<file path="config.mk">
export PLATFORM = ihp-sg13g2
export DESIGN_NAME = alu_issue
export DESIGN_NICKNAME = d
export VERILOG_FILES = /design/src/rtl/alu_issue.sv
export SDC_FILE = /design/constraint.sdc
export NUM_CORES = 1
export LEC_CHECK = 0
export ABC_AREA = 1
export BUFFER_PORTS_ARGS = -buffer_cell sg13g2_buf_2
export CORE_MARGIN = 18
export CORE_UTILIZATION = 50
export DETAILED_ROUTE_END_ITERATION = 8
export GPL_TIMING_DRIVEN = 0
export PLACE_DENSITY = 0.81
export SETUP_SLACK_MARGIN = 0.5
export SKIP_CTS_REPAIR_TIMING = 1
export SLEW_MARGIN = 30
export SYNTH_ARGS = -nofsm -noshare
export SYNTH_HDL_FRONTEND = slang
export SYNTH_SLANG_ARGS = --single-unit
</file>
<file path="constraint.sdc">
create_clock -name clk -period 2.6 [get_ports clk]
set_clock_uncertainty 0.05 [all_clocks]
set_input_delay 0.13 -clock clk [delete_from_list [all_inputs] [get_ports clk]]
set_output_delay 0.13 -clock clk [all_outputs]
set_load 0.02 [all_outputs]
</file>
<file path="src/rtl/alu_issue.sv">
// alu_issue: issues one R-type instruction at a time to the ALU and writes the result back.
// Ports: clk/rst, instr_valid/instr_ready/instr in, rf read (ra1/ra2, rd1/rd2), ALU
//   operands (alu_a/b/shamt/funct/go, alu_out), writeback (rf_we/wa/wd), done/err, retired.
module alu_issue #(
   parameter int ALU_LAT = 1
) (
   input  logic        clk,
   input  logic        rst,
   input  logic        instr_valid,
   output logic        instr_ready,
   input  logic [31:0] instr,
   output logic [4:0]  rf_ra1,
   output logic [4:0]  rf_ra2,
   input  logic [31:0] rf_rd1,
   input  logic [31:0] rf_rd2,
   output logic [31:0] alu_a,
   output logic [31:0] alu_b,
   output logic [4:0]  alu_shamt,
   output logic [5:0]  alu_funct,
   output logic        alu_go,
   input  logic [31:0] alu_out,
   output logic        rf_we,
   output logic [4:0]  rf_wa,
   output logic [31:0] rf_wd,
   output logic        done,
   output logic        err,
   output logic [15:0] retired
);

   localparam logic [3:0] LAT_M1 = 4'(ALU_LAT - 1);

   typedef enum logic [2:0] {
      IDLE  = 3'd0,
      READ  = 3'd1,
      ISSUE = 3'd2,
      WAIT  = 3'd3,
      WB    = 3'd4
   } state_t;

   state_t      state_q, state_d;

   logic        ready_q, ready_d;
   logic [4:0]  ra1_q, ra1_d;
   logic [4:0]  ra2_q, ra2_d;
   logic [31:0] a_q, a_d;
   logic [31:0] b_q, b_d;
   logic [4:0]  sh_q, sh_d;
   logic [5:0]  fn_q, fn_d;
   logic        go_q, go_d;
   logic        we_q, we_d;
   logic [4:0]  wa_q, wa_d;
   logic [31:0] wd_q, wd_d;
   logic        done_q, done_d;
   logic        err_q, err_d;
   logic [15:0] ret_q, ret_d;
   logic [3:0]  cnt_q, cnt_d;

   // Latched instruction fields
   logic [4:0]  rd_q, rd_d;
   logic [4:0]  ishamt_q, ishamt_d;
   logic [5:0]  ifunct_q, ifunct_d;

   logic        accept;
   logic        legal;
   logic        is_shift;
   logic        alu_last;
   logic        hilo_only;

   function automatic logic legal_instr(input logic [31:0] w);
      logic ok;
      case (w[5:0])
         6'h00, 6'h02, 6'h03, 6'h10,
         6'h12, 6'h18, 6'h1A, 6'h20,
         6'h22, 6'h24, 6'h25, 6'h26,
         6'h27, 6'h2A: ok = 1'b1;
         default:      ok = 1'b0;
      endcase
      return ok && (w[31:26] == 6'd0);
   endfunction

   assign accept    = (state_q == IDLE) && instr_valid && ready_q;
   assign legal     = legal_instr(instr);
   assign is_shift  = (ifunct_q == 6'h00) || (ifunct_q == 6'h02)
                   || (ifunct_q == 6'h03);
   assign alu_last  = (state_q == WAIT) && (cnt_q == 4'd0);
   // mul/div only update the ALU's hi/lo pair
   assign hilo_only = (ifunct_q == 6'h18) || (ifunct_q == 6'h1A);

   // State register
   always_ff @(posedge clk) begin
      if (rst) state_q <= IDLE;
      else     state_q <= state_d;
   end

   // Next-state logic
   always_comb begin
      state_d = state_q;
      unique case (state_q)
         IDLE: begin
            if (accept) state_d = legal ? READ : WB;
         end
         READ:  state_d = ISSUE;
         ISSUE: state_d = WAIT;
         WAIT: begin
            if (cnt_q == 4'd0) state_d = WB;
         end
         WB:      state_d = IDLE;
         default: state_d = IDLE;
      endcase
   end

   // Output and datapath logic
   always_comb begin
      ready_d  = (state_d == IDLE);
      ra1_d    = ra1_q;
      ra2_d    = ra2_q;
      a_d      = a_q;
      b_d      = b_q;
      sh_d     = sh_q;
      fn_d     = fn_q;
      go_d     = (state_q == READ);
      we_d     = 1'b0;
      wa_d     = wa_q;
      wd_d     = wd_q;
      done_d   = 1'b0;
      err_d    = 1'b0;
      ret_d    = ret_q;
      cnt_d    = cnt_q;
      rd_d     = rd_q;
      ishamt_d = ishamt_q;
      ifunct_d = ifunct_q;

      if (accept) begin
         rd_d     = instr[15:11];
         ishamt_d = instr[10:6];
         ifunct_d = instr[5:0];
         if (legal) begin
            ra1_d = instr[25:21];
            ra2_d = instr[20:16];
         end else begin
            wa_d   = instr[15:11];
            done_d = 1'b1;
            err_d  = 1'b1;
         end
      end

      // Register data arrives during READ; shifts operate on rt
      if (state_q == READ) begin
         a_d  = is_shift ? rf_rd2 : rf_rd1;
         b_d  = is_shift ? 32'd0 : rf_rd2;
         sh_d = is_shift ? ishamt_q : 5'd0;
         fn_d = ifunct_q;
      end

      if (state_q == ISSUE) cnt_d = LAT_M1;

      if (state_q == WAIT && cnt_q != 4'd0) cnt_d = cnt_q - 4'd1;

      if (alu_last) begin
         wd_d   = alu_out;
         wa_d   = rd_q;
         we_d   = !hilo_only && (rd_q != 5'd0);
         done_d = 1'b1;
         ret_d  = ret_q + 16'd1;
      end
   end

   always_ff @(posedge clk) begin
      if (rst) begin
         ready_q  <= 1'b0;
         ra1_q    <= '0;
         ra2_q    <= '0;
         a_q      <= '0;
         b_q      <= '0;
         sh_q     <= '0;
         fn_q     <= '0;
         go_q     <= 1'b0;
         we_q     <= 1'b0;
         wa_q     <= '0;
         wd_q     <= '0;
         done_q   <= 1'b0;
         err_q    <= 1'b0;
         ret_q    <= '0;
         cnt_q    <= '0;
         rd_q     <= '0;
         ishamt_q <= '0;
         ifunct_q <= '0;
      end else begin
         ready_q  <= ready_d;
         ra1_q    <= ra1_d;
         ra2_q    <= ra2_d;
         a_q      <= a_d;
         b_q      <= b_d;
         sh_q     <= sh_d;
         fn_q     <= fn_d;
         go_q     <= go_d;
         we_q     <= we_d;
         wa_q     <= wa_d;
         wd_q     <= wd_d;
         done_q   <= done_d;
         err_q    <= err_d;
         ret_q    <= ret_d;
         cnt_q    <= cnt_d;
         rd_q     <= rd_d;
         ishamt_q <= ishamt_d;
         ifunct_q <= ifunct_d;
      end
   end

   assign instr_ready = ready_q;
   assign rf_ra1      = ra1_q;
   assign rf_ra2      = ra2_q;
   assign alu_a       = a_q;
   assign alu_b       = b_q;
   assign alu_shamt   = sh_q;
   assign alu_funct   = fn_q;
   assign alu_go      = go_q;
   assign rf_we       = we_q;
   assign rf_wa       = wa_q;
   assign rf_wd       = wd_q;
   assign done        = done_q;
   assign err         = err_q;
   assign retired     = ret_q;

endmodule

</file>
## Word-level counts from Yosys, hierarchy flattened

Memories as Yosys holds them, arrays and structs flattened.
Cells that the tools add are included.

| word-level totals | value |
|---|---|
| memories kept | 1 |
| logic and storage cells | 68 |
| input bits | 131 |
| flip-flop bits (word level) | 166 |
| bits in read-only memories | 64 |
| latch bits | 0 |
| RAM bits | 0 |

Memory list:

| memory | words | bits a word | rd ports | clocked after memory_dff | wr ports | RTL line | RTL |
|---|---|---|---|---|---|---|---|
| (name not given) | 64 | 1 | 1 | 0 | 0 | 71 | `case (w[5:0])` |

| operators by class | value |
|---|---|
| multipliers | 0 |
| $add $sub $neg | 2 |
| bitwise operators | 1 |
| order comparisons | 0 |
| multiplexer cells | 15 |
| equal/unequal tests | 8 |
| shift operators | 0 |
| reductions and logical operators | 22 |
| div/mod/pow operators | 0 |

Operators by type and width:

| kind | number |
|---|---|
| 32-bit 2-to-1 mux | 2 |
| 5-bit 2-to-1 mux | 4 |
| 16-bit by 1-bit adder with 16-bit output, second input constant | 1 |
| 6-bit by 2-bit == test with 1-bit output, second input constant | 2 |
| 6-bit by 5-bit == test with 1-bit output, second input constant | 2 |
| 6-bit logical NOT | 2 |
| 3-bit case mux with 4 select lines | 1 |
| 3-bit 2-to-1 mux | 3 |
| 4-bit 2-to-1 mux | 2 |
| 3-bit by 2-bit == test with 1-bit output, second input constant | 2 |
| 1-bit logical AND | 6 |
| 3-bit logical NOT | 2 |
| 5-bit nonzero test | 1 |
| 4-bit logical NOT | 1 |
| 2-bit AND reduction | 2 |
| 2-bit nonzero test | 2 |
| 4-bit nonzero test | 1 |
| 4-bit by 1-bit subtractor with 4-bit output, second input constant | 1 |
| 3-bit by 1-bit == test with 1-bit output, second input constant | 1 |
| 1-bit logical OR | 3 |
| 1-bit 2-to-1 mux | 3 |
| 2-bit by 1-bit inequality test with 1-bit output, second input constant | 1 |
| 2-bit OR reduction | 1 |
| 1-bit logical NOT | 1 |
| 1-bit NOT | 1 |

## Longest topological paths before layout

Gate-level depths: netlist of run 1.

| logic depth | value |
|---|---|
| depth after elaboration | 6 |
| mapped depth | 11 |

## Worst setup path after synthesis of run 1

Ideal clock, no wire load.

| timing | value |
|---|---|
| path kind | register to register |
| from | reg state_q[2] |
| to | reg ret_q[13] (netlist: retired[13]) |
| library setup time | 130 ps |
| required time | 2420 ps |
| arrival time | 1262 ps |
| path buffers | 0 |
| period minus slack after synthesis | 1441 ps |
| path slack | 1159 ps |
| cell stages (with the launch flop) | 11 |
| cell sequence | dfrbpq_1 nor2b_2 nand2_1 nor2_2 nand4_1 nor3_2 nand3_1 nor2_1 and2_1 nor2_1 nor3_1 |

| on the way | value |
|---|---|
| word-level cells in the longest chain between the ends | 2 |

Ends and longest elaborated chain:

| element | RTL line | RTL |
|---|---|---|
| from (decl) | 40 | `state_t state_q, state_d;` |
| from (signal assigned) | 92 | `else state_q <= state_d;` |
| 3-bit by 2-bit == test with 1-bit output | 85 | `assign alu_last = (state_q == WAIT) && (cnt_q == 4'd0);` |
| 1-bit logical AND | 85 |  |
| to (signal assigned) | 202 | `ret_q <= ret_d;` |
| to (decl) | 55 | `logic [15:0] ret_q, ret_d;` |

No other way between the ends.
A chain may end at the register's enable or synchronous reset.

## Worst setup path after layout of run 1

| timing | value |
|---|---|
| from | reg ifunct_q[5] |
| to | reg a_q[28] (netlist: alu_a[28]) |

| on the way | value |
|---|---|
| word-level cells in the longest chain between the ends | 4 |
| elaborated cells between the ends (all ways) | 6 |
| classes of those cells | eq/ne (2); mux (1); reduce/logical (3) |

Ends and longest elaborated chain:

| element | RTL line | RTL |
|---|---|---|
| from (decl) | 61 | `logic [5:0] ifunct_q, ifunct_d;` |
| from (signal assigned) | 206 | `ifunct_q <= ifunct_d;` |
| 6-bit by 2-bit == test with 1-bit output or 6-bit logical NOT (tied branches) | 83 | `assign is_shift = (ifunct_q == 6'h00) \|\| (ifunct_q == 6'h02)` |
| 1-bit logical OR | 83 |  |
| 1-bit logical OR * | 84 | `\|\| (ifunct_q == 6'h03);` |
| 32-bit 2-to-1 mux * | 149 | `a_d = is_shift ? rf_rd2 : rf_rd1;` |
| to (signal assigned) | 173 | `a_q <= '0;` |
| to (signal assigned) | 192 | `a_q <= a_d;` |
| to (decl) | 45 | `logic [31:0] a_q, a_d;` |

Mark *: on every way between the ends. The rest lies on a longest branch, timed or not.

==> impl_metrics.py, run 1 <==
metrics = {
    "clock_tree": {
        "cts_root_buf": "buf_8",
        "clk_pin_slew_ps": 30,
        "worstSkewPairLatency_ps": 380,
        "cts_max_level": 5,
        "cts.sinks": 165,
        "cts_tree": "done",
        "cts_buffer_depth": 3,
        "cts_buffers": 49,
    },
    "placed_design": {
        "dp.cells": 1296,
        "portBuffers": 273,
        "globalplace.congestion": 0.620,
        "place_hpwl_mm": 29.9,
        "dpl-instance-area_mm2": 0.0173,
    },
    "critical_path": {
        "worstPathCellList": "nor2_1 > nand3_1 > nor2_1 > buf_1 > buf_1 > buf_1 > buf_1 > a21oi_1 > a21oi_1 > dlygate4sd3_1",
        "max_stage_delay_ps": 390,
        "cp_num_buf_inv": 5,
        "path_class": "reg -> reg",
        "critPathArrivalTime_ps": 2230,
        "cp_top_family": "buffers and inverters",
        "end_kind": "register",
        "crit_fanout": 8,
        "crit_top_cell": "buf_1",
        "required_ps": 2810,
        "startpoint_type": "register",
        "cp_slowest_cell": "dlygate4sd3_1",
    },
    "power_and_ir_drop": {
        "ir_drop_mv": 4.87,
        "total_power_mw": 6.71,
        "pwr_density_cell_mw_per_mm2": 318,
        "p_leak_nw": 497,
    },
    "grt": {
        "overflow": 0,
        "grt_max_degree": 17,
        "grt_pass1_wl_mm": 54.3,
        "first_global_vias": 7393,
        "antenna_found_initial": 0,
        "gr-usage-all-layers_pct": 12.3,
    },
    "worst_hold_path": {
        "hold_path.class": "in -> reg",
    },
    "sta": {
        "fanout_violations": 1,
        "period_needed_ps": 2020,
        "fin_crit_sh_pct": 77.6,
        "finalHoldViolCount": 0,
        "worst_slew_pin_slew_ps": 272,
        "grt_setup_unrepaired": "false",
        "fin_tns_setup_ps": 0,
        "setup_viol": 0,
        "timing.slew.headroom_pct": 89.2,
        "fmax_ghz": 0.496,
        "drv_slew": 0,
    },
    "cells_and_area": {
        "syn_to_final_growth_pct": 59.1,
        "drive_above_1_share_pct": 22.0,
        "final_nets": 1612,
        "final_cell_mix": "273 x buf_2, 178 x a21oi_1, 165 x dfrbpq_1, 165 x tiehi, 138 x o21ai_1",
        "design_area_mm2": 0.0211,
        "fillers": 876,
        "final_common_cell": "buf_2",
        "final_cells": 1484,
        "n_antenna_cell": 0,
    },
    "logic_synthesis": {
        "synth.distinct_cells": 21,
        "yosys_warnings": 1,
        "synth_flop_cell": "dfrbpq_1",
        "ys_seq_elements": 165,
        "ys_seq_area_share_pct": 61.0,
        "synth_area_mm2": 0.0132,
        "synth_area_per_cell_um2": 16.6,
        "synthCells": 799,
    },
    "drt": {
        "num_vias": 8868,
        "ant_nets": 0,
        "dr.pass1.iters": 5,
        "vias_per_cell": 5.98,
        "wl_metal2_mm": 24.0,
        "drc": 0,
        "wl_metal4_mm": 5.89,
        "wl_metal3_mm": 17.1,
        "wire_per_inst_um": 31.8,
        "drt_wl_total_mm": 47.1,
        "drt-initial-drc-count": 1096,
    },
    "floorplanning": {
        "io_pins": 274,
        "start_util_pct": 51.4,
        "coreArea_mm2": 0.0258,
        "dieArea_mm2": 0.0395,
        "die_w_um": 199,
        "tap_cells": 0,
        "die_h_um": 199,
        "rows": 42,
    },
    "flow_run": {
        "cap_violations": 0,
    },
    "status": {
        "violations": "max-fanout violations",
        "status": "finished, violations left",
    },
}
-- synth_stat cells (2+ instances only) --
cell type | instances | area [µm²]
a21oi_1 | 178 | 1610
dfrbpq_1 | 165 | 8080
o21ai_1 | 138 | 1250
nand2_1 | 86 | 624
inv_1 | 82 | 446
buf_1 | 58 | 421
nor2_1 | 44 | 319
nor3_1 | 16 | 145
nand3_1 | 7 | 63.5
a22oi_1 | 5 | 54.2
nand2b_1 | 4 | 36.3
nor2b_1 | 3 | 27.2
nor4_1 | 3 | 32.7
nand4_1 | 2 | 21.8
nor3_2 | 2 | 32.7
-- tightest hold or removal path, stage by stage --
cell and delay (ps):
buf_2 60, nor2_1 30, nand3_1 60, nand2_1 90, nor2_1 60
-- area by class of cell --
cell class,instances,area [µm²],share of cell area [%]
sequential,165,8080,38.4
timing repair buffer,467,5100,24.2
multi-input combinational,493,4280,20.3
clock buffer,49,1500,7.14
tie,165,1200,5.69
inverter,82,446,2.12
buffer,58,421,2.00
clock inverter,5,27.2,0.129
-- power breakdown --
group	total, mW	switching [mW]	internal (mW)
clock	2.73	0.902	1.83
combinational	0.494	0.281	0.213
sequential	3.48	0.00736	3.47
-- sequential cells by signal, summed over array words and instances, names as in the netlist, 3 cells and up --
signal	flops
retired	16
alu_b	32
rf_ra2	5
alu_a	32
rf_wa	5
ifunct_q	6
rf_ra1	5
alu_funct	6
rf_wd	32
cnt_q	4
ishamt_q	5
state_q	3
rd_q	5
alu_shamt	5
-- through the flow --
step / setup slack, ps / hold WS [ps] / util (%)
floorplan: 1160 / 180 / -
global placement: 938 / 225 / 65.6
detailed placement: 812 / 230 / 67.3
CTS: 791 / -173 / 73.3
global route: 460 / 93.5 / 81.8
finish: 582 / 71.7 / 81.8
-- per-layer routing --
metal   share of wire (%)  up-vias  track usage, %
Metal4                 12       23           0.551
Metal5               0.38        -          0.0534
Metal1                  -     4024               -
Metal2                 51     4143            32.3
Metal3                 36      678            17.8
-- cells by family after synthesis --
kind of cell           count (synthesis)  share of synthesized area (%)
flip-flops                           165                           61.0
buffers and inverters                140                           6.55
AND/OR/NAND/NOR                      171                           10.2
AO/OA/AOI/OAI                        322                           22.2
other                                  1                         0.0548
-- worst paths after layout --
path,slack (ps),endpoint,cells past startpoint,start
max,580,alu_a[28]$_SDFFE_PP0P_,10,ifunct_q[5]$_SDFFE_PP0P_
min,70,err$_SDFF_PP0_,5,instr[31]
max reg2reg,580,alu_a[28]$_SDFFE_PP0P_,10,ifunct_q[5]$_SDFFE_PP0P_
min reg2reg,230,rf_ra2[2]$_SDFFE_PP0P_,2,rf_ra2[2]$_SDFFE_PP0P_
(Power assumes the default switching activity.)
==> run 2: changes to the inputs <==
ABC_AREA = 0   (was 1)
PLACE_DENSITY = 0.8   (was 0.81)
clock period = 1.92 ns   (was 2.6 ns; I/O delays follow)
==> run 2 against run 1 <==
  * The flow finishes with violations (negative hold slack, max-fanout violations)
  * Count of clock-buffer cells in the layout stayed put
  * Synthesized cell count grew 1.0%
  * Via count down 3.1%
  * Critical endpoint is now alu_a[16]$_SDFFE_PP0P_
==> impl_metrics.py, run 2 <==
metrics = {
    "status": {
        "status": "finished, violations left",
        "violations": "negative hold slack, max-fanout violations",
    },
    "placed_design": {
        "dpl-instance-area_mm2": 0.0179,
        "place_hpwl_mm": 29.3,
        "pre_cts_slack_ps": -39.1,
        "globalplace.congestion": 0.591,
        "portBuffers": 272,
    },
    "floorplanning": {
        "die_h_um": 202,
        "tap_cells": 0,
        "die_w_um": 202,
        "io_pins": 274,
        "dieArea_mm2": 0.0409,
        "start_util_pct": 51.4,
        "rows": 43,
        "coreArea_mm2": 0.0269,
    },
    "critical_path": {
        "cp_slowest_cell": "dfrbpq_1",
        "max_stage_delay_ps": 210,
        "path_class": "reg -> reg",
        "end_kind": "register",
        "crit_fanout": 8,
        "critPathArrivalTime_ps": 1660,
        "crit_end": "alu_a[16]$_SDFFE_PP0P_",
        "required_ps": 2100,
        "crit_top_cell": "buf_8",
        "r2r_start": "ifunct_q[2]$_SDFFE_PP0P_",
        "r2r_slack_ps": 450,
        "startpoint_type": "register",
        "r2r_end": "alu_a[16]$_SDFFE_PP0P_",
        "crit_start": "ifunct_q[2]$_SDFFE_PP0P_",
        "worstPathCellList": "nor4_2 > nand2_2 > buf_8 > buf_8 > buf_1 > buf_8 > mux2_1 > nor2_1 > nor3_1",
        "rr_worst_depth": 9,
    },
    "logic_synthesis": {
        "ys_seq_elements": 165,
        "synth_area_leaders": "dfrbpq_1 58%, nand2_1 8.3%, a21oi_1 7.3%, nor2_1 4.9%, mux2_1 4.5%",
        "yosys.area.top_type_share_pct": 58.4,
        "synth.largest_area_cell": "dfrbpq_1",
        "synth_flop_cell": "dfrbpq_1",
        "synth_area_per_cell_um2": 17.1,
        "synth_top_cells_by_count": "165 x dfrbpq_1, 158 x nand2_1, 112 x a21oi_1",
        "synthCells": 807,
        "yosys_warnings": 1,
        "synth_area_mm2": 0.0138,
        "ys_seq_area_share_pct": 58.4,
        "synth_most_common_cell": "dfrbpq_1",
        "synth.distinct_cells": 28,
    },
    "grt": {
        "grt_pass1_wl_mm": 54.2,
        "first_global_vias": 7487,
        "overflow": 0,
        "gr-usage-all-layers_pct": 11.6,
        "antenna_found_initial": 0,
        "grt_max_degree": 17,
    },
    "power_and_ir_drop": {
        "pwr_density_cell_mw_per_mm2": 414,
        "p_seq_share_pct": 51.8,
        "p_switching_mw": 1.53,
        "total_power_mw": 9.10,
        "p_leak_nw": 525,
        "power.internal_mw": 7.57,
        "netSwitchingFraction_pct": 16.8,
        "ir_drop_mv": 5.76,
        "p_clk_share_pct": 40.3,
        "combPwrFrac_pct": 7.9,
    },
    "worst_hold_path": {
        "min_from": "rf_rd1[30]",
        "hold_path.class": "in -> reg",
    },
    "sta": {
        "fanout_violations": 1,
        "timing.slew.headroom_pct": 85.1,
        "fin_tns_setup_ps": 0,
        "worst_slew_pin_slew_ps": 374,
        "drv_slew": 0,
        "grt_setup_unrepaired": "true",
        "fmax_ghz": 0.678,
        "fin_crit_sh_pct": 76.8,
        "fin_ws_ps": 446,
        "period_needed_ps": 1470,
        "finalHoldViolCount": 1,
        "setup_viol": 0,
        "whs_ps": -5.55,
    },
    "drt": {
        "ant_nets": 0,
        "wl_metal3_mm": 19.0,
        "wl_metal4_mm": 3.08,
        "wl_metal2_mm": 23.1,
        "num_vias": 8591,
        "drc": 0,
        "dr.pass1.iters": 5,
        "drt-initial-drc-count": 654,
        "drt_wl_total_mm": 45.2,
        "vias_per_cell": 5.77,
        "wire_per_inst_um": 30.3,
    },
    "cells_and_area": {
        "n_antenna_cell": 0,
        "utilization_pct": 81.5,
        "final_common_cell": "buf_2",
        "drive_above_1_share_pct": 26.4,
        "syn_to_final_growth_pct": 58.7,
        "final_cell_mix": "296 x buf_2, 165 x tiehi, 160 x dfrbpq_1",
        "final_nets": 1618,
        "design_area_mm2": 0.0219,
    },
    "clock_tree": {
        "cts_max_level": 5,
        "cts.sinks": 165,
        "cts_tree": "done",
        "worstSkewPairLatency_ps": 370,
        "cts_buffers": 49,
        "clk_pin_slew_ps": 30,
        "cts_buffer_depth": 3,
        "cts_root_buf": "buf_8",
    },
    "flow_run": {
        "cap_violations": 0,
    },
}
## run 2: cell count changes after synthesis, moves of 44 or more
cell     previous run  this run
a21oi_1           178       112
inv_1              82         4
nand2_1            86       158
nand3_1             7        51
nor2_1             44        94
o21ai_1           138        13
## run 2: area by class of cell
class,count,area (µm²)
clock inverters,5,27.2
multi-input cells,570,5290
tie cells,165,1200
inverters,4,21.8
repair buffers,465,5230
fillers,913,4970
plain buffers,67,579
clock buffers,49,1500
flip-flops and latches,165,8090
## run 2: worst min path at each step
stage,slack [ps],endpoint,depth (start not counted)
2_1_floorplan,150,ifunct_q[0]$_SDFFE_PP0P_,2
3_3_place_gp,210,cnt_q[3]$_SDFFE_PP0P_,2
3_5_place_dp,220,rf_wd[3]$_SDFFE_PP0P_,3
4_1_cts,-180,rf_wd[23]$_SDFFE_PP0P_,3
5_1_grt,0.1,alu_a[30]$_SDFFE_PP0P_,4
6_report,-6,alu_a[30]$_SDFFE_PP0P_,4
## run 2: power by group through the flow
stage	clock network, mW	logic (mW)	registers (mW)
after floorplan	0	0.252	4.75
after global placement	0	0.431	4.75
after detailed placement	0	0.467	4.75
after CTS	3.64	0.471	4.71
after global routing	3.83	0.757	4.71
final	3.67	0.714	4.71
## run 2: worst max-delay path: cells and delay by family, from the launching register on
family,cells,cell delay (ps)
buf+inv,4,430
flops,1,210
mux,1,150
simple gates,4,500
## run 2: logic make-up (layout without fill, tap and decap cells)
kind of cell	count (synthesis)	after routing	synth area share (%)
AO/OA/AOI/OAI	126	126	8.30
XOR/XNOR	15	15	1.57
buffers and inverters	71	590	3.78
flip-flops	165	165	58.4
multiplexers	34	34	4.46
other	1	165	0.0525
AND/OR/NAND/NOR	395	395	23.4
## run 2: through the flow
| stage | hold slack, ps | std cells |
|---|---|---|
| 6_report | -5.55 | 1490 |
| 2_1_floorplan | 152 | 971 |
| 5_1_grt | 0.121 | 1490 |
| 3_5_place_dp | 219 | 1300 |
| 3_3_place_gp | 214 | 1243 |
| 4_1_cts | -177 | 1354 |
## run 2: per-layer routing
layer / vias up / part of all wire (%) / track usage (%)
Metal5: - / 0.035 / 0
Metal2: 4064 / 51 / 29.3
Metal1: 4046 / - / -
Metal3: 473 / 42 / 18.5
Metal4: 8 / 6.8 / 0
==> run 3: changes to the inputs <==
clock period = 1.5 ns   (was 1.92 ns; I/O delays follow)
==> run 3 against run 2 <==
  * Critical endpoint is now rf_wa[1]$_SDFFE_PP0P_
  * Routed wire length up 27%
  * Clock power up 31%
  * The flow finishes with violations (max-fanout violations, negative setup slack)
  * Utilization rose by 11 points
==> impl_metrics.py, run 3 (same netlist as run 2, synthesis figures left out) <==
metrics = {
    "status": {
        "status": "finished, violations left",
        "violations": "max-fanout violations, negative setup slack",
    },
    "placed_design": {
        "portBuffers": 272,
        "dpl-instance-area_mm2": 0.0184,
        "place_hpwl_mm": 30.0,
        "globalplace.congestion": 0.588,
        "pre_cts_slack_ps": -500,
    },
    "critical_path": {
        "max_stage_delay_ps": 190,
        "path_class": "reg -> reg",
        "startpoint_type": "register",
        "cp_slowest_cell": "dfrbpq_2",
        "crit_fanout": 6,
        "critPathArrivalTime_ps": 1680,
        "worstPathCellList": "buf_8 > nor3_2 > nand3_1 > buf_2 > buf_8 > nor4_2 > buf_2 > buf_1 > nor4_1 > nor4_1",
        "end_kind": "register",
        "required_ps": 1660,
    },
    "sta": {
        "fin_ws_ps": -16.3,
        "worst_slew_pin_slew_ps": 419,
        "setup_viol": 3,
        "fanout_violations": 1,
        "fin_tns_setup_ps": -32.6,
        "fin_crit_sh_pct": 101,
        "period_needed_ps": 1520,
        "timing.slew.headroom_pct": 83.3,
        "fmax_ghz": 0.659,
        "finalHoldViolCount": 0,
        "drv_slew": 0,
        "whs_ps": 10.3,
        "grt_setup_unrepaired": "true",
    },
    "power_and_ir_drop": {
        "pwr_density_cell_mw_per_mm2": 487,
        "p_leak_nw": 444,
        "ir_drop_mv": 14.7,
    },
    "floorplanning": {
        "coreArea_mm2": 0.0269,
        "start_util_pct": 51.4,
        "die_h_um": 202,
        "rows": 43,
        "die_w_um": 202,
        "dieArea_mm2": 0.0409,
        "tap_cells": 0,
        "io_pins": 274,
    },
    "clock_tree": {
        "cts.sinks": 165,
        "clk_pin_slew_ps": 30,
        "cts_tree": "done",
        "cts_buffer_depth": 3,
        "worstSkewPairLatency_ps": 380,
        "cts_root_buf": "buf_8",
        "cts_buffers": 49,
        "cts_max_level": 5,
    },
    "worst_hold_path": {
        "hold_path.class": "in -> reg",
    },
    "drt": {
        "drt_wl_total_mm": 57.2,
        "drt-initial-drc-count": 924,
        "num_vias": 9861,
        "vias_per_cell": 6.39,
        "ant_nets": 0,
        "dr.pass1.iters": 5,
        "wire_per_inst_um": 37.1,
        "drc": 0,
    },
    "grt": {
        "grt_pass1_wl_mm": 55.2,
        "overflow": 0,
        "gr-usage-all-layers_pct": 11.8,
        "antenna_found_initial": 0,
        "first_global_vias": 7545,
        "grt_max_degree": 17,
    },
    "cells_and_area": {
        "final_common_cell": "buf_2",
        "syn_to_final_growth_pct": 80.5,
        "final_nets": 1671,
        "n_antenna_cell": 0,
        "final_cell_mix": "293 x buf_2, 165 x tiehi, 149 x dfrbpq_1",
        "drive_above_1_share_pct": 38.0,
        "design_area_mm2": 0.0250,
    },
    "flow_run": {
        "cap_violations": 0,
    },
}
==> run 3: cell count changes in the layout (fill, tap and decap cells not counted), moves of 30 or more <==
cell / before / now
a21oi_1: 112 / 78
a21oi_2: 1 / 35
buf_16: 16 / 57
buf_8: 45 / 75
nand2_1: 157 / 115
nand2_2: 1 / 43
==> run 3: path summary, 6_finish.rpt <==
kind | start | to | slack, ps | cells past startpoint
min reg2reg | ishamt_q[0]$_SDFFE_PP0P_ | ishamt_q[0]$_SDFFE_PP0P_ | 250 | 2
max | state_q[0]$_SDFF_PP0_ | rf_wa[1]$_SDFFE_PP0P_ | -20 | 10
max reg2reg | state_q[0]$_SDFF_PP0_ | rf_wa[1]$_SDFFE_PP0P_ | -20 | 10
min | rf_rd1[31] | alu_a[31]$_SDFFE_PP0P_ | 10 | 4
==> run 3: layout make-up <==
| type | count | area, µm² |
|---|---|---|
| Sequential cell | 165 | 8110 |
| Timing Repair Buffer | 518 | 6740 |
| Multi-Input combinational cell | 570 | 5940 |
| Fill cell | 573 | 1960 |
| Clock buffer | 50 | 1510 |
| Buffer | 67 | 1410 |
| Tie cell | 165 | 1200 |
| Clock inverter | 5 | 27.2 |
| Inverter | 4 | 21.8 |
==> run 3: stage by stage <==
step                      power (mW)  util, %  instances
after floorplan                 6.49        -        971
after global placement          6.71     66.9       1243
after detailed placement        6.76     68.5       1300
after CTS                       11.4     74.2       1355
after global routing            12.4     92.7       1544
final                           12.2     92.7       1544
==> run 3: critical path, delay by kind of cell (launching register included) <==
kind / cells / cell delay (ps)
and+or+nand+nor: 5 / 590
DFF: 1 / 190
buffers and inverters: 5 / 520
==> run 3: power by group <==
part | internal (mW) | switching (mW)
clock | 3.18 | 1.64
sequential | 6.01 | 0.0220
combinational | 0.761 | 0.546
==> run 3: metal layers <==
metal / vias to the layer above / routed length [µm] / global-route usage, %
Metal3: 796 / 22100 / 18.9
Metal2: 4885 / 28800 / 29.5
Metal5: - / 89 / 0
Metal1: 4170 / - / -
Metal4: 10 / 6290 / 0
